This run uses the IHP SG13G2 PDK with a modified .lib file. The gates' delay, capacitance and power values were changed, so the results differ from those of the original IHP SG13G2. The other PDK files (.lef, .gds, wire RC) are unchanged.

$ cat src/rtl/shift_pkg.sv
// Shared definitions for the shift/rotate engine: operation encodings and FSM states.
package shift_pkg;

    localparam logic [2:0] SH_SHL0 = 3'd0;
    localparam logic [2:0] SH_ROL  = 3'd1;
    localparam logic [2:0] SH_SHR0 = 3'd2;
    localparam logic [2:0] SH_ROR  = 3'd3;
    localparam logic [2:0] SH_PASS = 3'd4;
    localparam logic [2:0] SH_SHL1 = 3'd5;
    localparam logic [2:0] SH_SHR1 = 3'd6;
    localparam logic [2:0] SH_SAR  = 3'd7;

    typedef enum logic [1:0] {
        IDLE = 2'd0,
        RUN  = 2'd1,
        DONE = 2'd2
    } state_t;

    // Left-moving operations shift bits out of the MSB end.
    function automatic logic is_left(input logic [2:0] mode);
        return (mode == SH_SHL0) || (mode == SH_ROL) || (mode == SH_SHL1);
    endfunction

endpackage

$ cat src/rtl/shift_step.sv
// Combinational single step of STEP positions for every operation mode.
// bit_out is the last bit leaving the word in this step (0 for PASS).
module shift_step
    import shift_pkg::*;
#(
    parameter int WIDTH = 8,
    parameter int STEP  = 1
) (
    input  logic [WIDTH-1:0] data,
    input  logic [2:0]       mode,
    output logic [WIDTH-1:0] result,
    output logic             bit_out
);

    logic                     fill;
    logic [WIDTH+STEP-1:0]    ext_l;
    logic [WIDTH+STEP-1:0]    ext_r;
    logic [2*WIDTH-1:0]       dbl;

    always_comb begin
        fill = 1'b0;
        case (mode)
            SH_SHL1, SH_SHR1: fill = 1'b1;
            SH_SAR:           fill = data[WIDTH-1];
            default:          fill = 1'b0;
        endcase

        ext_l = {data, {STEP{fill}}};
        ext_r = {{STEP{fill}}, data};
        dbl   = {data, data};

        result  = data;
        bit_out = 1'b0;
        case (mode)
            SH_SHL0, SH_SHL1: begin
                result  = ext_l[WIDTH-1:0];
                bit_out = data[WIDTH-STEP];
            end
            SH_ROL: begin
                result  = dbl[2*WIDTH-STEP-1:WIDTH-STEP];
                bit_out = data[WIDTH-STEP];
            end
            SH_SHR0, SH_SHR1, SH_SAR: begin
                result  = ext_r[WIDTH+STEP-1:STEP];
                bit_out = data[STEP-1];
            end
            SH_ROR: begin
                result  = dbl[WIDTH+STEP-1:STEP];
                bit_out = data[STEP-1];
            end
            default: begin
                result  = data;
                bit_out = 1'b0;
            end
        endcase
    end

endmodule

$ cat src/rtl/shift_unit.sv
// Multi-cycle shift/rotate engine with start/busy/done handshake.
// Optional macro SHIFT_UNIT_STEP4_EN enables four-position steps while the counter is >= 4.
//
// state | meaning
// IDLE  | waiting for start
// RUN   | one step per cycle, counter decrementing (busy=1)
// DONE  | result valid, done pulse; a start here is accepted as in IDLE
module shift_unit
    import shift_pkg::*;
#(
    parameter int WIDTH = 8,
    parameter int AMT_W = 4
) (
    input  logic             clk,
    input  logic             rst,
    input  logic             start,
    input  logic [WIDTH-1:0] din,
    input  logic [2:0]       mode,
    input  logic [AMT_W-1:0] amount,
    output logic [WIDTH-1:0] dout,
    output logic             carry,
    output logic             busy,
    output logic             done
);

    state_t           state;
    state_t           state_nx;
    logic [WIDTH-1:0] work;
    logic [AMT_W-1:0] cnt;
    logic [AMT_W-1:0] cnt_step;
    logic             carry_q;
    logic [2:0]       mode_q;
    logic             accept;

    logic [WIDTH-1:0] res1;
    logic             out1;
    logic [WIDTH-1:0] step_res;
    logic             step_out;

    shift_step #(.WIDTH(WIDTH), .STEP(1)) u_step1 (
        .data    (work),
        .mode    (mode_q),
        .result  (res1),
        .bit_out (out1)
    );

`ifdef SHIFT_UNIT_STEP4_EN
    logic [WIDTH-1:0] res4;
    logic             out4;
    logic             use4;

    shift_step #(.WIDTH(WIDTH), .STEP(4)) u_step4 (
        .data    (work),
        .mode    (mode_q),
        .result  (res4),
        .bit_out (out4)
    );

    always_comb begin
        use4     = (int'(cnt) >= 4);
        step_res = use4 ? res4 : res1;
        step_out = use4 ? out4 : out1;
        cnt_step = use4 ? (cnt - AMT_W'(4)) : (cnt - AMT_W'(1));
    end
`else
    always_comb begin
        step_res = res1;
        step_out = out1;
        cnt_step = cnt - AMT_W'(1);
    end
`endif

    always_ff @(posedge clk or posedge rst) begin
        if (rst) begin
            state <= IDLE;
        end else begin
            state <= state_nx;
        end
    end

    always_comb begin
        state_nx = state;
        accept   = 1'b0;
        busy     = 1'b0;
        done     = 1'b0;
        case (state)
            IDLE, DONE: begin
                done = (state == DONE);
                if (start) begin
                    accept   = 1'b1;
                    state_nx = ((amount == '0) || (mode == SH_PASS)) ? DONE : RUN;
                end else begin
                    state_nx = IDLE;
                end
            end
            RUN: begin
                busy = 1'b1;
                if (cnt_step == '0) begin
                    state_nx = DONE;
                end
            end
            default: state_nx = IDLE;
        endcase
    end

    always_ff @(posedge clk or posedge rst) begin
        if (rst) begin
            work    <= '0;
            cnt     <= '0;
            carry_q <= 1'b0;
            mode_q  <= SH_SHL0;
        end else if (accept) begin
            work    <= din;
            cnt     <= amount;
            carry_q <= 1'b0;
            mode_q  <= mode;
        end else if (state == RUN) begin
            work    <= step_res;
            carry_q <= step_out;
            cnt     <= cnt_step;
        end
    end

    assign dout  = work;
    assign carry = carry_q;

endmodule

$ cat config.mk
export PLATFORM = ihp-sg13g2
export DESIGN_NAME = shift_unit
export DESIGN_NICKNAME = d
export VERILOG_FILES = /design/src/rtl/shift_pkg.sv /design/src/rtl/shift_step.sv /design/src/rtl/shift_unit.sv
export SDC_FILE = /design/constraint.sdc
export NUM_CORES = 1
export LEC_CHECK = 0
export ABC_CLOCK_PERIOD_IN_PS = 1890
export BUFFER_PORTS_ARGS = -buffer_cell sg13g2_buf_2
export CORE_AREA = 22 22 85 88
export CTS_CLUSTER_SIZE = 7
export DETAILED_ROUTE_END_ITERATION = 6
export DIE_AREA = 0 0 107 110
export GPL_TIMING_DRIVEN = 0
export HOLD_SLACK_MARGIN = 0.03
export LIB_FILES = /design/modified/sg13g2_stdcell_typ_1p20V_25C.lib
export PLACE_DENSITY = 0.86
export SLEW_MARGIN = 10
export SYNTH_ARGS = -nofsm -noshare
export SYNTH_HDL_FRONTEND = slang
export SYNTH_HIERARCHICAL = 1
export SYNTH_SLANG_ARGS = --single-unit
$ cat constraint.sdc
create_clock -name clk -period 1.89 [get_ports clk]
set_clock_uncertainty 0.2 [all_clocks]
set_input_delay 0.378 -clock clk [delete_from_list [all_inputs] [get_ports clk]]
set_output_delay 0.378 -clock clk [all_outputs]
set_load 0.01 [all_outputs]
$ cat ihp-sg13g2_excerpts/config.mk
# From ihp-sg13g2/config.mk (excerpt)
# The design's config.mk overrides what is set with ?=.
export DONT_USE_CELLS += \
sg13g2_lgcp_1 \
sg13g2_sighold \
sg13g2_slgcp_1 \
sg13g2_dfrbp_2
export IO_PLACER_V ?= Metal2
export IO_PLACER_H ?= Metal3
export CORE_MARGIN ?= 17.5
export PLACE_DENSITY ?= 0.65
export MIN_ROUTING_LAYER    ?= Metal2
export MAX_ROUTING_LAYER    ?= Metal5
$ cat ihp-sg13g2_excerpts/tech.lef
# From ihp-sg13g2/lef/sg13g2_tech.lef (excerpt)
LAYER Metal2
  TYPE ROUTING ;
  DIRECTION VERTICAL ;
  PITCH 0.48 ;
  WIDTH 0.20 ;
END Metal2
LAYER Metal3
  TYPE ROUTING ;
  DIRECTION HORIZONTAL ;
  PITCH 0.42 ;
  WIDTH 0.20 ;
END Metal3
LAYER Metal4
  TYPE ROUTING ;
  DIRECTION VERTICAL ;
  PITCH 0.48 ;
  WIDTH 0.20 ;
END Metal4
LAYER Metal5
  TYPE ROUTING ;
  DIRECTION HORIZONTAL ;
  PITCH 0.42 ;
  WIDTH 0.20 ;
END Metal5
# From ihp-sg13g2/lef/sg13g2_stdcell.lef (excerpt)
SITE CoreSite
  CLASS CORE ;
  SIZE 0.48 BY 3.78 ;
END CoreSite
$ cat ihp-sg13g2_excerpts/setRC.tcl
# From ihp-sg13g2/setRC.tcl (excerpt)
# Resistance in kohm and capacitance in pF, per um of wire. Final timing uses extracted values instead.
set_layer_rc -layer Metal2 -resistance 2.53519E-03 -capacitance 1.69121E-04
set_layer_rc -layer Metal3 -resistance 1.54329E-03 -capacitance 1.82832E-04
set_layer_rc -layer Metal4 -resistance 6.31424E-04 -capacitance 1.66454E-04
set_layer_rc -layer Metal5 -resistance 6.84051E-04 -capacitance 8.57431E-05
set_wire_rc -signal -resistance 2.07259E-03 -capacitance 1.73072E-04
set_wire_rc -clock -resistance 2.48603E-03 -capacitance 1.44812E-04
$ cat ihp-sg13g2_excerpts/modified/cells.lib
/* modified .lib: these are not the original PDK's values */
/* Excerpt of the modified library that the flow read. It holds, for a selection of cell families,
   the type with the most total area after synthesis of run 1. It also covers part of the worst
   setup path after layout of run 1. Some of that path's arcs have their delay table, with only the
   index points near the path's slews and loads. Further tables are examples, with their first few
   index points only. Other cells, attributes and tables are omitted. */
/* /design/modified/sg13g2_stdcell_typ_1p20V_25C.lib (modified) */
library (sg13g2_stdcell_typ_1p20V_25C) {
  delay_model : table_lookup;
  capacitive_load_unit (1,pf);
  leakage_power_unit : "1pW";
  time_unit : "1ns";
  voltage_unit : "1V";
  nom_voltage : 1.2;
  power_lut_template (POWER_7x7ds1) {
    variable_1 : input_transition_time;
    variable_2 : total_output_net_capacitance;
  }
  lu_table_template (TIMING_DELAY_7x7ds1) {
    variable_1 : input_net_transition;
    variable_2 : total_output_net_capacitance;
  }
  power_lut_template (passive_POWER_7x1ds1) {
    variable_1 : input_transition_time;
  }
  cell (sg13g2_a21oi_2) {
    area : 14.5152;
    cell_leakage_power : 171.709;
    pin (Y) {
      direction : "output";
      function : "!((A1*A2)+B1)";
      timing () {
        related_pin : "A1";
        timing_sense : negative_unate;
        timing_type : combinational;
        cell_rise (TIMING_DELAY_7x7ds1) {
          index_1 ("0.0186, 0.0966, 0.174");
          index_2 ("0.001, 0.0468, 0.078");
          values ( \
            "0.0465312, 0.194587, 0.293212", \
            "0.0733547, 0.229873, 0.329", \
            "0.0874612, 0.259443, 0.359817" \
          );
        }
      }
    }
    pin (A1) {
      direction : "input";
      capacitance : 0.00465043;
    }
    pin (A2) {
      direction : "input";
      capacitance : 0.00486422;
    }
    pin (B1) {
      direction : "input";
      capacitance : 0.00451209;
    }
  }
  cell (sg13g2_and2_1) {
    area : 9.072;
    cell_leakage_power : 100.455;
    pin (X) {
      direction : "output";
      function : "(A*B)";
      timing () {
        related_pin : "A";
        timing_sense : positive_unate;
        timing_type : combinational;
        cell_rise (TIMING_DELAY_7x7ds1) {
          index_1 ("0.0186, 0.0966, 0.174");
          index_2 ("0.001, 0.0234, 0.039");
          values ( \
            "0.0490601, 0.0999607, 0.132301", \
            "0.0728805, 0.124501, 0.156785", \
            "0.0885121, 0.140744, 0.173196" \
          );
        }
      }
    }
    pin (A) {
      direction : "input";
      capacitance : 0.00269511;
    }
    pin (B) {
      direction : "input";
      capacitance : 0.00268829;
    }
  }
  cell (sg13g2_buf_1) {
    area : 7.2576;
    pin (X) {
      direction : "output";
      function : "A";
      timing () {
        related_pin : "A";
        timing_sense : positive_unate;
        timing_type : combinational;
        cell_rise (TIMING_DELAY_7x7ds1) {
          index_1 ("0.0186, 0.0966");
          index_2 ("0.039, 0.0648");
          values ( \
            "0.117579, 0.170806", \
            "0.142727, 0.195871" \
          );
        }
      }
    }
    pin (A) {
      direction : "input";
      capacitance : 0.00208232;
    }
  }
  cell (sg13g2_buf_2) {
    area : 9.072;
    pin (X) {
      direction : "output";
      function : "A";
      timing () {
        related_pin : "A";
        timing_sense : positive_unate;
        timing_type : combinational;
        cell_rise (TIMING_DELAY_7x7ds1) {
          index_1 ("0.0966, 0.174, 0.3294");
          index_2 ("0.001, 0.0468");
          values ( \
            "0.0691962, 0.121895", \
            "0.0871224, 0.140917", \
            "0.113066, 0.169991" \
          );
        }
      }
    }
    pin (A) {
      direction : "input";
      capacitance : 0.00240972;
    }
  }
  cell (sg13g2_buf_8) {
    area : 23.5872;
    cell_leakage_power : 554.152;
    pin (X) {
      direction : "output";
      function : "A";
      timing () {
        related_pin : "A";
        timing_sense : positive_unate;
        timing_type : combinational;
        cell_rise (TIMING_DELAY_7x7ds1) {
          index_1 ("0.0186, 0.0966");
          index_2 ("0.001, 0.1872");
          values ( \
            "0.0413441, 0.0952461", \
            "0.0693221, 0.124094" \
          );
        }
      }
    }
    pin (A) {
      direction : "input";
      capacitance : 0.00788052;
    }
  }
  cell (sg13g2_dfrbpq_1) {
    area : 48.9888;
    cell_leakage_power : 597.304;
    pin (Q) {
      direction : "output";
      function : "IQ";
      timing () {
        related_pin : "CLK";
        timing_sense : non_unate;
        timing_type : rising_edge;
        cell_fall (TIMING_DELAY_7x7ds1) {
          index_1 ("0.0186, 0.0966");
          index_2 ("0.001, 0.0234");
          values ( \
            "0.129599, 0.175659", \
            "0.161191, 0.207357" \
          );
        }
      }
    }
    pin (CLK) {
      direction : "input";
      capacitance : 0.00288047;
      internal_power () {
        rise_power (passive_POWER_7x1ds1) {
          index_1 ("0.0186, 0.0966, 0.174");
          values ( \
            "0.0122619, 0.0118332, 0.0118625" \
          );
        }
      }
    }
    pin (D) {
      direction : "input";
      capacitance : 0.0014764;
    }
    pin (RESET_B) {
      direction : "input";
      capacitance : 0.00529013;
    }
    ff (IQ,IQN) {
      clear : "RESET_B'";
      clocked_on : "CLK";
      next_state : "D";
    }
  }
  cell (sg13g2_inv_1) {
    area : 5.4432;
    cell_leakage_power : 69.9336;
    pin (Y) {
      direction : "output";
      function : "!(A)";
    }
    pin (A) {
      direction : "input";
      capacitance : 0.00243733;
    }
  }
  cell (sg13g2_inv_4) {
    area : 10.8864;
    pin (Y) {
      direction : "output";
      function : "!(A)";
      timing () {
        related_pin : "A";
        timing_sense : negative_unate;
        timing_type : combinational;
        cell_rise (TIMING_DELAY_7x7ds1) {
          index_1 ("0.0186, 0.0966");
          index_2 ("0.001, 0.0936, 0.156");
          values ( \
            "0.015039, 0.0759686, 0.115034", \
            "0.0279594, 0.114142, 0.154719" \
          );
        }
      }
    }
    pin (A) {
      direction : "input";
      capacitance : 0.00953793;
    }
  }
  cell (sg13g2_mux2_1) {
    area : 18.144;
    cell_leakage_power : 251.266;
    pin (X) {
      direction : "output";
      function : "(!S*A0)+(S*A1)";
      timing () {
        related_pin : "A0";
        timing_sense : positive_unate;
        timing_type : combinational;
        cell_rise (TIMING_DELAY_7x7ds1) {
          index_1 ("0.0186, 0.0966, 0.174");
          index_2 ("0.001, 0.0234, 0.039");
          values ( \
            "0.0552114, 0.104564, 0.135585", \
            "0.0800298, 0.129615, 0.160704", \
            "0.0969185, 0.147128, 0.178316" \
          );
        }
      }
      internal_power () {
        related_pin : "S";
        rise_power (POWER_7x7ds1) {
          index_1 ("0.0186, 0.0966, 0.174");
          index_2 ("0.001, 0.0234");
          values ( \
            "0.00971214, 0.0101194", \
            "0.00961441, 0.010001", \
            "0.00958103, 0.00989186" \
          );
        }
      }
    }
    pin (A0) {
      direction : "input";
      capacitance : 0.00258591;
    }
    pin (A1) {
      direction : "input";
      capacitance : 0.00268269;
    }
    pin (S) {
      direction : "input";
      capacitance : 0.00469679;
    }
  }
  cell (sg13g2_nand2_1) {
    area : 7.2576;
    cell_leakage_power : 62.5591;
    pin (Y) {
      direction : "output";
      function : "!(A*B)";
    }
    pin (A) {
      direction : "input";
      capacitance : 0.0032611;
    }
    pin (B) {
      direction : "input";
      capacitance : 0.00336528;
    }
  }
  cell (sg13g2_nand2b_2) {
    area : 14.5152;
    pin (Y) {
      direction : "output";
      function : "!(!A_N*B)";
      timing () {
        related_pin : "A_N";
        timing_sense : positive_unate;
        timing_type : combinational;
        cell_fall (TIMING_DELAY_7x7ds1) {
          index_1 ("0.0186, 0.0966");
          index_2 ("0.001, 0.0468, 0.078");
          values ( \
            "0.0749501, 0.167527, 0.226927", \
            "0.108924, 0.201702, 0.261178" \
          );
        }
      }
    }
    pin (A_N) {
      direction : "input";
      capacitance : 0.00248564;
    }
    pin (B) {
      direction : "input";
      capacitance : 0.0063457;
    }
  }
  cell (sg13g2_nor2b_1) {
    area : 9.072;
    cell_leakage_power : 114.627;
    pin (Y) {
      direction : "output";
      function : "!(A+!B_N)";
      timing () {
        related_pin : "A";
        timing_sense : negative_unate;
        timing_type : combinational;
        cell_rise (TIMING_DELAY_7x7ds1) {
          index_1 ("0.0186, 0.0966");
          index_2 ("0.001, 0.0234");
          values ( \
            "0.0226061, 0.107576", \
            "0.0372826, 0.13015" \
          );
        }
      }
    }
    pin (A) {
      direction : "input";
      capacitance : 0.00216338;
    }
    pin (B_N) {
      direction : "input";
      capacitance : 0.00167679;
    }
  }
  cell (sg13g2_o21ai_1) {
    area : 9.072;
    cell_leakage_power : 91.1808;
    pin (Y) {
      direction : "output";
      function : "!((A1+A2)*B1)";
      timing () {
        related_pin : "A1";
        timing_sense : negative_unate;
        timing_type : combinational;
        cell_rise (TIMING_DELAY_7x7ds1) {
          index_1 ("0.0186, 0.0966");
          index_2 ("0.001, 0.0234");
          values ( \
            "0.0594889, 0.199028", \
            "0.08486, 0.227868" \
          );
        }
      }
      internal_power () {
        related_pin : "B1";
        rise_power (POWER_7x7ds1) {
          index_1 ("0.0186, 0.0966");
          index_2 ("0.001, 0.0234, 0.039");
          values ( \
            "0.00127734, 0.0016647, 0.00165895", \
            "0.00116167, 0.00148667, 0.00151607" \
          );
        }
      }
    }
    pin (A1) {
      direction : "input";
      capacitance : 0.00262981;
    }
    pin (A2) {
      direction : "input";
      capacitance : 0.00260567;
    }
    pin (B1) {
      direction : "input";
      capacitance : 0.00250351;
    }
  }
  cell (sg13g2_or3_1) {
    area : 12.7008;
    cell_leakage_power : 117.046;
    pin (X) {
      direction : "output";
      function : "(A+B+C)";
      timing () {
        related_pin : "A";
        timing_sense : positive_unate;
        timing_type : combinational;
        cell_rise (TIMING_DELAY_7x7ds1) {
          index_1 ("0.0186, 0.0966, 0.174");
          index_2 ("0.001, 0.0234, 0.039");
          values ( \
            "0.0497084, 0.101792, 0.135448", \
            "0.0811903, 0.133577, 0.167203", \
            "0.102594, 0.155822, 0.189418" \
          );
        }
      }
    }
    pin (A) {
      direction : "input";
      capacitance : 0.00249046;
    }
    pin (B) {
      direction : "input";
      capacitance : 0.00242652;
    }
    pin (C) {
      direction : "input";
      capacitance : 0.00230696;
    }
  }
}
Results with the modified .lib:
Word level (Yosys, flattened, before mapping):

Index checks and enable logic that the tools add are counted.

* RAM bits: 0
* latch bits: 0
* input bits: 18
* bits in registers: 18
* word-level logic and storage cells: 47
* ROM bits: 0
* output and inout port bits: 11
* memories: 0

* order comparisons: 0
* bitwise logic cells: 0
* add/sub/neg operators: 1
* muxes and demuxes: 17
* $mul: 0
* shift operators: 0
* reductions and logical operators: 14
* divide/modulo/power cells: 0
* equal/unequal tests: 10

Operators by type and width (number)
* one-hot mux 8 bit (4 select lines): 1
* two-way mux 8 bit: 2
* == test 3 bit (second input constant): 4
* logical NOT 4 bit: 2
* two-way mux 4 bit: 2
* == test 3 x 2 -> 1 bit (second input constant): 2
* two-way mux 1 bit: 6
* two-way mux 2 bit: 3
* OR reduction 2 bit: 3
* OR reduction 3 bit: 2
* nonzero test 5 bit: 1
* one-hot mux 1 bit (2 select lines): 2
* one-hot mux 2 bit (2 select lines): 1
* OR reduction 4 bit: 1
* subtractor 4 x 1 -> 4 bit (second input constant): 1
* == test 3 x 1 -> 1 bit (second input constant): 1
* logical NOT 3 bit: 1
* == test 2 x 1 -> 1 bit (second input constant): 1
* == test 2 bit (second input constant): 1
* logical NOT 2 bit: 1
* inequality test 2 bit (second input constant): 1
* AND reduction 2 bit: 1
* nonzero test 2 bit: 1
* logical OR 1 bit: 1

Longest topological paths before layout:

Gate-level depths: netlist of run 1.

* depth after elaboration: 6
* gate-level depth with buffers: 7
* gate-level depth less buffers: 6

By module:

Netlist of run 1, hierarchy kept.

Modules (own cells, without submodules)
* shift_unit: area each 1667.4 sq um, cells each 81, seq. area each 881.8 sq um, instances 1
* shift_step: area each 433.6 sq um, cells each 42, seq. area each 0.0 sq um, instances 1

Worst setup path before layout of run 1:

No wires, ideal clock.

* path kind: input port to flip-flop
* start: input start
* end: register cnt[1]
* data required time: 1.590 ns
* buffers on the path: 1
* arrival: 0.665 ns
* cell stages on the path: 4
* setup slack: 0.925 ns
* library setup time: 0.100 ns
* path through: nor2b_1 -> buf_1 -> and2_1 -> or3_1

* cells in the longest elaborated chain, start to end: 3
* elaborated cells on any way between the ends: 4
* classes of those cells: 3 x mux; 1 x reduce/logical

RTL lines
* start, declared: line shift_unit.sv:16 `input logic start,`
* two-way mux 1 bit (*): line shift_unit.sv:89 `if (start) begin`
* two-way mux 1 bit (*): line shift_unit.sv:86 `case (state)`
* two-way mux 4 bit / nonzero test 2 bit (equally long branches)
* end signal, assigned: line shift_unit.sv:114 `cnt <= amount;`
* end signal, assigned: line shift_unit.sv:120 `cnt <= cnt_step;`
* end, declared: line shift_unit.sv:29 `logic [AMT_W-1:0] cnt;`

Mark *: on every way between the ends. The rest lies on a longest branch, timed or not.
A chain may end at the register's enable or synchronous reset.

Worst setup path in the final report of run 1:

* start: register state[1]
* end: output busy

* cells in the longest elaborated chain, start to end: 2

RTL lines
* start, declared: line shift_unit.sv:26 `state_t state;`
* start signal, assigned: line shift_unit.sv:77 `state <= state_nx;`
* == test 2 x 1 -> 1 bit: line shift_unit.sv:86
* two-way mux 1 bit: line shift_unit.sv:86
* end, declared: line shift_unit.sv:22 `output logic busy,`

No other way between the ends.

The excerpt's cells in the synthesized netlist of run 1:

Instances and area
* dfrbpq_1: number 18, area of all instances 881.8 sq um
* mux2_1: number 20, area of all instances 362.9 sq um
* o21ai_1: number 14, area of all instances 127.0 sq um
* buf_8: number 4, area of all instances 94.3 sq um
* nor2b_1: number 10, area of all instances 90.7 sq um
* a21oi_2: number 6, area of all instances 87.1 sq um
* nand2_1: number 9, area of all instances 65.3 sq um
* inv_1: number 7, area of all instances 38.1 sq um
* buf_1: number 2, area of all instances 14.5 sq um
* nand2b_2: number 1, area of all instances 14.5 sq um
* or3_1: number 1, area of all instances 12.7 sq um
* inv_4: number 1, area of all instances 10.9 sq um
* and2_1: number 1, area of all instances 9.1 sq um
* buf_2: number 1, area of all instances 9.1 sq um
* other types (13): number 28, area of all instances 282.9 sq um
* all cells: number 123, area of all instances 2101.0 sq um

Cell delays on the worst setup path of the routed design of run 1:

With extracted wires. A load is pins plus wire; the timer also models wire resistance, so a delay can differ from the table's value at that load.

* path kind: flip-flop to output port
* clock arrival at the launching flip-flop: 0.1350 ns

Arc by arc
* dfrbpq_1: arc CLK to Q, edge in and out rise to fall, input wire delay 0.0000 ns, input transition 0.0393 ns, fanout 2, load 0.0074 pF, arc delay 0.1511 ns, output arrival 0.2861 ns
* nand2b_2: arc A_N to Y, edge in and out fall to fall, input wire delay 0.0001 ns, input transition 0.0267 ns, fanout 2, load 0.0178 pF, arc delay 0.1123 ns, output arrival 0.3985 ns
* inv_4: arc A to Y, edge in and out fall to rise, input wire delay 0.0001 ns, input transition 0.0627 ns, fanout 3, load 0.0247 pF, arc delay 0.0415 ns, output arrival 0.4400 ns
* buf_8: arc A to X, edge in and out rise to rise, input wire delay 0.0003 ns, input transition 0.0348 ns, fanout 3, load 0.0175 pF, arc delay 0.0519 ns, output arrival 0.4922 ns
* buf_1: arc A to X, edge in and out rise to rise, input wire delay 0.0001 ns, input transition 0.0168 ns, fanout 8, load 0.0400 pF, arc delay 0.1188 ns, output arrival 0.6111 ns
* buf_2: arc A to X, edge in and out rise to rise, input wire delay 0.0006 ns, input transition 0.1243 ns, fanout 1, load 0.0127 pF, arc delay 0.0891 ns, output arrival 0.7008 ns

* arrival: 0.7010 ns
* data required time: 1.3120 ns
* setup slack: 0.6110 ns

Results with the modified .lib:
==> results of run 1 <==
-- sequential cells by signal, summed over array words and instances, names as in the netlist --
| register | cells |
|---|---|
| state | 2 |
| dout | 8 |
| mode_q | 3 |
| cnt | 4 |
| carry | 1 |
-- layout by cell type (no fill, tap or decap) --
| master | instances |
|---|---|
| a21o_1 | 3 |
| a21oi_1 | 1 |
| a21oi_2 | 6 |
| a221oi_1 | 1 |
| a22oi_1 | 3 |
| and2_1 | 1 |
| buf_1 | 11 |
| buf_2 | 34 |
| buf_4 | 2 |
| buf_8 | 4 |
| dfrbpq_1 | 18 |
| inv_1 | 7 |
| inv_4 | 1 |
| mux2_1 | 20 |
| nand2_1 | 9 |
| nand2b_1 | 3 |
| nand2b_2 | 1 |
| nand3_1 | 3 |
| nand3b_1 | 2 |
| nand4_1 | 1 |
| nor2_1 | 4 |
| nor2b_1 | 10 |
| nor2b_2 | 1 |
| nor3_1 | 4 |
| nor4_1 | 1 |
| o21ai_1 | 14 |
| or2_1 | 1 |
| or3_1 | 1 |
-- power by group through the flow --
stage,clock (mW),sequential [mW],combinational [mW]
finish,0.153,1.00,0.946
global placement,0,0.999,0.883
detailed placement,0,1.01,0.947
global route,0.173,1.02,1.04
floorplan,0,0.988,0.714
CTS,0.157,1.00,0.952
-- critical path: stages, from the launching register on --
cell      delay [ns]
dfrbpq_1        0.15
nand2b_2        0.11
inv_4           0.04
buf_8           0.05
buf_1           0.12
buf_2           0.09
-- stage by stage --
stage | instances | setup slack [ns] | utilization (%)
after floorplan | 123 | 0.878 | -
after global placement | 151 | 0.717 | 58.3
after detailed placement | 160 | 0.661 | 59.9
after CTS | 167 | 0.591 | 61.7
after global routing | 167 | 0.548 | 61.7
final | 167 | 0.611 | 61.7
-- logic make-up (layout without fill, tap and decap cells) --
| group | Yosys count | after routing |
|---|---|---|
| mux | 20 | 20 |
| flops | 18 | 18 |
| buf+inv | 15 | 59 |
| simple gates | 42 | 42 |
| compound gates | 28 | 28 |
-- cell type report --
| cell class | instances | area share, % |
|---|---|---|
| sequential | 18 | 35.3 |
| multi-input combinational | 90 | 42.2 |
| inverter | 8 | 1.96 |
| buffer | 7 | 4.73 |
| timing repair buffer | 37 | 12.8 |
| clock buffer | 7 | 2.98 |
-- metal layers --
| layer | GRT usage [%] | part of all wire (%) | up-vias |
|---|---|---|---|
| Metal1 | - | - | 530 |
| Metal4 | 0 | 4.8 | 0 |
| Metal5 | 0 | 0 | - |
| Metal3 | 8.60 | 45 | 32 |
| Metal2 | 13.8 | 50 | 459 |
-- worst max path at each step --
stage / end / slack [ns] / cells past startpoint
finish: busy / 0.61 / 5
global route: busy / 0.55 / 5
CTS: busy / 0.59 / 5
detailed placement: state[1] / 0.66 / 4
global placement: dout[7] / 0.72 / 2
floorplan: carry / 0.88 / 1
==> results.cfg, run 1 <==
[outcome]
status = complete, no violations

[grt]
antenna_found_initial = 0
grt_pass1_vias = 1031
track_usage_pct = 5.45
grt-ovfl-total = 0
grt_pass1_wl_mm = 6.78
grt_max_degree = 9

[logic_synthesis]
synth_top_area_share_pct = 42.0
synth_common_cells = mux2_1, dfrbpq_1, o21ai_1
yosysUniqueCellTypes = 27
yosysTopAreaCell = dfrbpq_1
synth_area_leaders = dfrbpq_1, mux2_1, o21ai_1
synth_xor_area_share_pct = 0
yosysWarnings = 4
synth_area_um2 = 2100
synthFlopType = dfrbpq_1
postSynthAreaPerCell_um2 = 17.1
yosysMostFrequentCell = mux2_1
synth_compound_gate_area_share_pct = 14.7
syn_inst = 123
ys_ff_latch = 18
syn-num-nets = 141
synthSimpleGateAreaFrac_pct = 18.1
synth-seq-area-share_pct = 42.0
synth_mux_area_share_pct = 17.3
synth_comb_area_leader = simple AND/OR/NAND/NOR gates

[finish]
diodes = 0
regArea_um2 = 882
n_fill_cell = 223
fin_nets = 185
postLayoutCellArea_um2 = 2490
syn2layout_area_growth_pct = 18.7
multi_input_area_um2 = 1050
drive_gt1_share_pct = 29.3

[floorplan]
core_area_um2 = 4040
rows = 17
dieArea_um2 = 11800
dieWidth_um = 107
initial_core_util_pct = 52.0
die_h_um = 110
io_pins = 29
tapCellCount = 0

[power_and_ir_drop]
p_sw_share_pct = 29.4
clockPowerShare_pct = 7.3
leakagePower_nw = 132
p_sw_mw = 0.617
powerDensity_nw_per_um2 = 842
ir_worst_vdd_uv = 4540
power_mw = 2.10
internal-power_mw = 1.48
seqPwrFrac_pct = 47.7
comb_power_share_pct = 45.0

[timing]
setup_viol = 0
max_slew_margin_pct = 92.8
hold_viol_final = 0
setup_tns_ns = 0
period_share_pct = 67.7
finalCriticalPeriod_ns = 1.28
whs_ns = 0.0633
drv_fanout = 0
max_freq_ghz = 0.782
worst_pin_slew_ns = 0.180
rsz0062_at_grt = false
maxSlewViolCount = 0

[placed_design]
dp_hpwl_mm = 3.42
placed_cell_area_um2 = 2420
gp_congestion = 0.502
portBuffers = 28

[hold_path]
holdCritStartpoint = mode_q[1]
min_to = mode_q[1]
hp-class = reg -> reg
hold_depth = 1

[clock_tree]
cts_hold_buffers = 0
cts.clk_slew.worst_paths_ns = 0.04
clock-sinks = 18
cts_setup_buffers = 0
htree_levels = 2
cts_root_buf = buf_2
cts_tree = done
insertion_delay_ns = 0.14
cts_buffer_depth = 2
cts_made_buffers = 5
post_cts_resized = 0

[critical_path]
critPathMaxFanout = 8
cp-startpoint = state[1]
cp-start-kind = register
worstReg2RegEnd = dout[6]
criticalPathCategory = reg -> out
crit_arrival_ns = 0.70
reg2regPathDepth = 8
regToRegSetupSlack_ns = 0.81
worst-endpoint-required_ns = 1.31
crit_path_end_kind = primary output
reg2reg_from = mode_q[2]

[drt]
wl_mm = 4.21
dr.pass1.iters = 4
wl_per_cell_um = 25.2
wl_metal2_mm = 2.10
vias_per_cell = 6.11
drtAntennaViolNets = 0
metal4_length_um = 202
wl_metal3_mm = 1.91
route.detailed.drc = 0
drt_first_iter_violations = 41
vias = 1021

[run]
cap_viol_max_count = 0
Power figures use the tool's default switching activity.
==> run 2: changes to the inputs <==
Settings changed: ABC_AREA set to 1, ABC_CLOCK_PERIOD_IN_PS 1890 to 1200, CORE_AREA 22 22 85 88 to unset, CORE_MARGIN set to 22, CORE_UTILIZATION set to 56, DIE_AREA 0 0 107 110 to unset, PLACE_DENSITY 0.86 to 0.87.
Clock period 1.89 ns to 1.2 ns, I/O delays scaled along.
Results with the modified .lib:
==> run 2 against run 1 <==
Sequential power is 46% higher; critical path type unchanged; synthesized cell count is 54% higher; largest cell class unchanged; clock-buffer cell count stayed put; final area is 13% higher; non-clock buffer count is 3 lower; critical path depth is 2 lower; total power is 53% higher; setup slack worse by 0.40 ns; wire length is 7.4% higher; register-to-register slack worse by 0.56 ns.
==> results.cfg, run 2 <==
[timing]
period_share_pct = 82.8
whs_ns = 0.0387
worst_pin_slew_ns = 0.188
worst_slack_ns = 0.206
maxSlewViolCount = 0
setup_tns_ns = 0
drv_fanout = 0
hold_viol_final = 0
setup_viol = 0
rsz0062_at_grt = false
max_freq_ghz = 1.01
max_slew_margin_pct = 92.5
finalCriticalPeriod_ns = 0.994

[finish]
diodes = 0
multi_input_area_um2 = 1210
mostFrequentLayoutCells = nor2_1, buf_2, inv_1
n_fill_cell = 239
final_common_cell = nor2_1
drive_gt1_share_pct = 33.9
regArea_um2 = 882
syn2layout_area_growth_pct = 16.3
final_core_utilization_pct = 66.9
postLayoutCellArea_um2 = 2830
fin_nets = 251
final-instance-count-excl-fill = 233
largest_reg_flops = 8

[floorplan]
rows = 17
die_h_um = 110
dieWidth_um = 110
tapCellCount = 0
core_area_um2 = 4230
io_pins = 29
dieArea_um2 = 12100
initial_core_util_pct = 57.5

[critical_path]
cp-start-kind = register
regToRegSetupSlack_ns = 0.25
crit_path_end_kind = primary output
reg2regPathDepth = 8
max_stage_delay_ns = 0.16
crit_family = flip-flops
path_buf_inv = 2
cp.depth = 3
worst-endpoint-required_ns = 0.76
worstReg2RegEnd = dout[0]
cp-startpoint = state[0]
crit_path_end = busy
cpMostUsedCell = buf_2
cp_slowest_cell = dfrbpq_1
crit_arrival_ns = 0.55
critPathMaxFanout = 5
criticalPathCategory = reg -> out
reg2reg_from = state[0]
crit_path_cell_trace = nor2b_2 > buf_2 > buf_2

[logic_synthesis]
ys_ff_latch = 18
synth_area_um2 = 2430
synthFlopType = dfrbpq_1
synth_common_cells = nor2_1, inv_1, nor3_1
syn_inst = 190
yosysMostFrequentCell = nor2_1
synth-seq-area-share_pct = 36.3
syn-num-nets = 208
synth_top_area_share_pct = 36.3
yosysTopAreaCell = dfrbpq_1
yosysUniqueCellTypes = 20
postSynthAreaPerCell_um2 = 12.8
yosysWarnings = 4
synth_area_leaders = dfrbpq_1, nor2_1, nor3_1

[clock_tree]
cts_root_buf = buf_2
cts_made_buffers = 5
cts_setup_buffers = 0
clock-sinks = 18
cts_tree = done
cts_buffer_depth = 2
htree_levels = 2
insertion_delay_ns = 0.14
post_cts_resized = 0
cts.clk_slew.worst_paths_ns = 0.04

[drt]
drt_first_iter_violations = 86
wl_per_cell_um = 19.4
wl_metal2_mm = 2.42
vias_per_cell = 5.13
dr.pass1.iters = 4
vias = 1196
wl_mm = 4.52
drtAntennaViolNets = 0
metal4_length_um = 68
wl_metal3_mm = 2.04
route.detailed.drc = 0
maxUsedRoutingLayer = Metal4

[grt]
grt_pass1_wl_mm = 7.42
grt_max_degree = 9
antenna_found_initial = 0
grt_pass1_vias = 1213
grt-ovfl-total = 0
track_usage_pct = 5.68

[power_and_ir_drop]
ir_worst_vdd_uv = 11100
p_sw_mw = 1.09
comb_power_share_pct = 46.7
power_mw = 3.21
seqPwrFrac_pct = 45.5
p_sw_share_pct = 34.0
powerDensity_nw_per_um2 = 1140
leakagePower_nw = 117
internal-power_mw = 2.12
clockPowerShare_pct = 7.8

[hold_path]
hp-class = in -> reg
holdCritStartpoint = amount[0]

[placed_design]
placed_cell_area_um2 = 2730
dp_slack_ns = 0.0915
dp.cells = 225
portBuffers = 28
dp_hpwl_mm = 3.61
gp_congestion = 0.504

[outcome]
status = complete, no violations

[run]
cap_viol_max_count = 0
==> run 2: worst reg2reg max path, stage delays in order (launching register included) <==
cell	delay (ns)
dfrbpq_1	0.16
nor2_2	0.13
nor2_2	0.07
inv_4	0.03
buf_8	0.05
buf_1	0.14
nor2b_1	0.04
nor2_2	0.04
inv_2	0.02
==> run 2: timing repair <==
item | in CTS | in global routing
endpoints found under the setup margin | 0 | 0
hold endpoints to repair | 0 | 1
hold buffers | 0 | 1
==> run 2: layout make-up <==
type                    instances  area share, %
multi-input cells             131           42.9
flip-flops and latches         18           31.2
repair buffers                 36           11.4
plain buffers                   5           3.66
clock buffers                   7           2.63
inverters                      36           8.22
==> run 2: power groups by stage <==
stage	clock network, mW	registers [mW]	logic, mW
after global placement	0	1.47	1.42
after CTS	0.254	1.47	1.50
after global routing	0.276	1.50	1.68
final	0.251	1.46	1.50
after detailed placement	0	1.48	1.48
after floorplan	0	1.47	1.09
==> run 2: logic make-up after synthesis <==
family          after synthesis  share of synthesized area (%)
compound gates                8                           3.21
buf+inv                      41                           13.8
flops                        18                           36.3
mux                           2                           1.49
simple gates                121                           45.2
==> run 2: layer usage <==
layer   GRT usage (%)  vias to the layer above
Metal5              0                        -
Metal4              0                        0
Metal3           9.21                       14
Metal2           14.1                      508
Metal1              -                      674
==> run 2: worst min-delay path by stage <==
stage / end / slack (ns) / depth (start not counted)
after floorplan: cnt[0] / 0.03 / 2
after global placement: cnt[0] / 0.04 / 2
after detailed placement: cnt[0] / 0.05 / 2
after CTS: cnt[0] / 0.03 / 3
after global routing: cnt[0] / 0.03 / 3
final: cnt[0] / 0.04 / 3
==> run 3: changes to the inputs <==
Settings changed: ABC_CLOCK_PERIOD_IN_PS 1200 to 800, CORE_UTILIZATION 56 to 51, PLACE_DENSITY 0.87 to 0.84.
Clock period 1.2 ns to 0.8 ns, I/O delays scaled along.
Results with the modified .lib:
==> run 3 against run 2 <==
The flow now finishes with violations (negative setup slack); cell count up 12%; core utilization up 4.7 points; critical path depth up 6; die area up 5.8%; first-iteration DRC count up 41%; sequential share of layout area down 4.6 points; register-to-register slack worse by 0.36 ns; final area up 18%; clock-buffer cell count unchanged; total power up 72%; largest cell class unchanged; highest routed layer is now Metal5.
==> results.cfg, run 3 (synthesis gave the netlist of run 2 again) <==
[grt]
grt-ovfl-total = 0
grt_pass1_vias = 1444
grt_pass1_wl_mm = 9.16
antenna_found_initial = 0
grt_max_degree = 9
track_usage_pct = 6.77

[power_and_ir_drop]
ir_worst_vdd_uv = 14300
leakagePower_nw = 132
powerDensity_nw_per_um2 = 1650

[timing]
whs_ns = 0.0496
worst_pin_slew_ns = 0.128
period_share_pct = 113
max_slew_margin_pct = 94.9
rsz0062_at_grt = true
hold_viol_final = 0
drv_fanout = 0
worst_slack_ns = -0.108
setup_viol = 20
max_freq_ghz = 1.10
finalCriticalPeriod_ns = 0.908
maxSlewViolCount = 0
setup_tns_ns = -1.47

[critical_path]
crit_path_end_kind = register
worst-endpoint-required_ns = 0.65
reg2reg_from = state[0]
crit_arrival_ns = 0.76
cp-startpoint = state[0]
reg2regPathDepth = 9
criticalPathCategory = reg -> reg
cp-start-kind = register
critPathMaxFanout = 8

[floorplan]
die_h_um = 113
initial_core_util_pct = 52.0
io_pins = 29
rows = 18
dieArea_um2 = 12800
dieWidth_um = 113
core_area_um2 = 4670
tapCellCount = 0

[clock_tree]
htree_levels = 2
cts_made_buffers = 5
insertion_delay_ns = 0.14
clock-sinks = 18
cts_buffer_depth = 2
cts_root_buf = buf_2
cts.clk_slew.worst_paths_ns = 0.05
cts_tree = done

[finish]
multi_input_area_um2 = 1250
drive_gt1_share_pct = 40.0
n_fill_cell = 201
largest_reg_flops = 8
mostFrequentLayoutCells = nor2_1, buf_2, inv_1
fin_nets = 278
diodes = 0
final_common_cell = nor2_1
syn2layout_area_growth_pct = 37.6
regArea_um2 = 889

[drt]
wl_metal2_mm = 3.02
dr.pass1.iters = 4
wl_per_cell_um = 24.2
route.detailed.drc = 0
vias = 1492
wl_metal3_mm = 2.35
wl_mm = 6.29
maxUsedRoutingLayer = Metal5
metal4_length_um = 901
drt_first_iter_violations = 121
vias_per_cell = 5.74
drtAntennaViolNets = 0

[placed_design]
dp_hpwl_mm = 3.70
portBuffers = 28
gp_congestion = 0.476

[outcome]
status = complete, but fails checks
violations = negative setup slack

[run]
cap_viol_max_count = 0

[hold_path]
hp-class = in -> async
run 3: cell types whose count changed in the layout (fill, tap and decap cells not counted), moves of 3 or more:
cell | before | now
dlygate4sd3_1 | 1 | 15
buf_8 | 4 | 7
dfrbpq_1 | 18 | 14
nor2_1 | 53 | 50
nor2_2 | 15 | 18
dfrbpq_2 | 0 | 4
buf_2 | 34 | 39
run 3: layout make-up:
class,count,area share (%)
repair buffers,63,23.3
clock buffers,7,2.22
multi-input cells,131,37.4
plain buffers,5,3.53
inverters,36,7.00
flip-flops and latches,18,26.6
run 3: worst paths after layout:
check                          end  slack (ns)
min reg2reg                 cnt[0]        0.05
min in group clk            cnt[0]        0.05
max in group asynchronous   cnt[1]        0.06
max                        dout[6]       -0.11
max reg2reg                dout[6]       -0.11
min                        dout[5]        0.05
run 3: repair_timing:
item                       4_1_cts  5_1_grt
resized for setup               21       14
hold endpoints to repair        15        0
hold buffers                    15        0
setup endpoints to repair       27       21
setup buffers                   11        2
pin swaps                        2        1
run 3: worst max-delay path, cell delays in order, from the launching register on:
cell and delay (ns):
dfrbpq_2 0.16, nor2b_2 0.06, buf_2 0.07, nor2_2 0.08, inv_4 0.04, buf_8 0.05, buf_4 0.07, nor2b_1 0.05
nor2_2 0.03, inv_2 0.02
run 3: report_power, final:
group	switching, mW	internal [mW]	total, mW
logic	1.52	1.40	2.92
registers	0.210	2.02	2.23
clock network	0.219	0.163	0.382
run 3: layer usage:
layer   track usage, %  up-vias
Metal5               0        -
Metal4            1.70        4
Metal3            8.97      122
Metal2            17.8      634
Metal1               -      732
run 3: through the flow:
step	worst slack, ns	power (mW)	instance area [µm²]	instances	utilization (%)
5_1_grt	-0.143	5.86	3340	260	71.6
3_5_place_dp	-0.231	4.46	2730	225	58.5
2_1_floorplan	0.00558	3.84	2430	190	-
4_1_cts	-0.0867	5.25	3270	258	70.1
3_3_place_gp	-0.161	4.35	2680	218	57.5
6_report	-0.108	5.53	3340	260	71.6
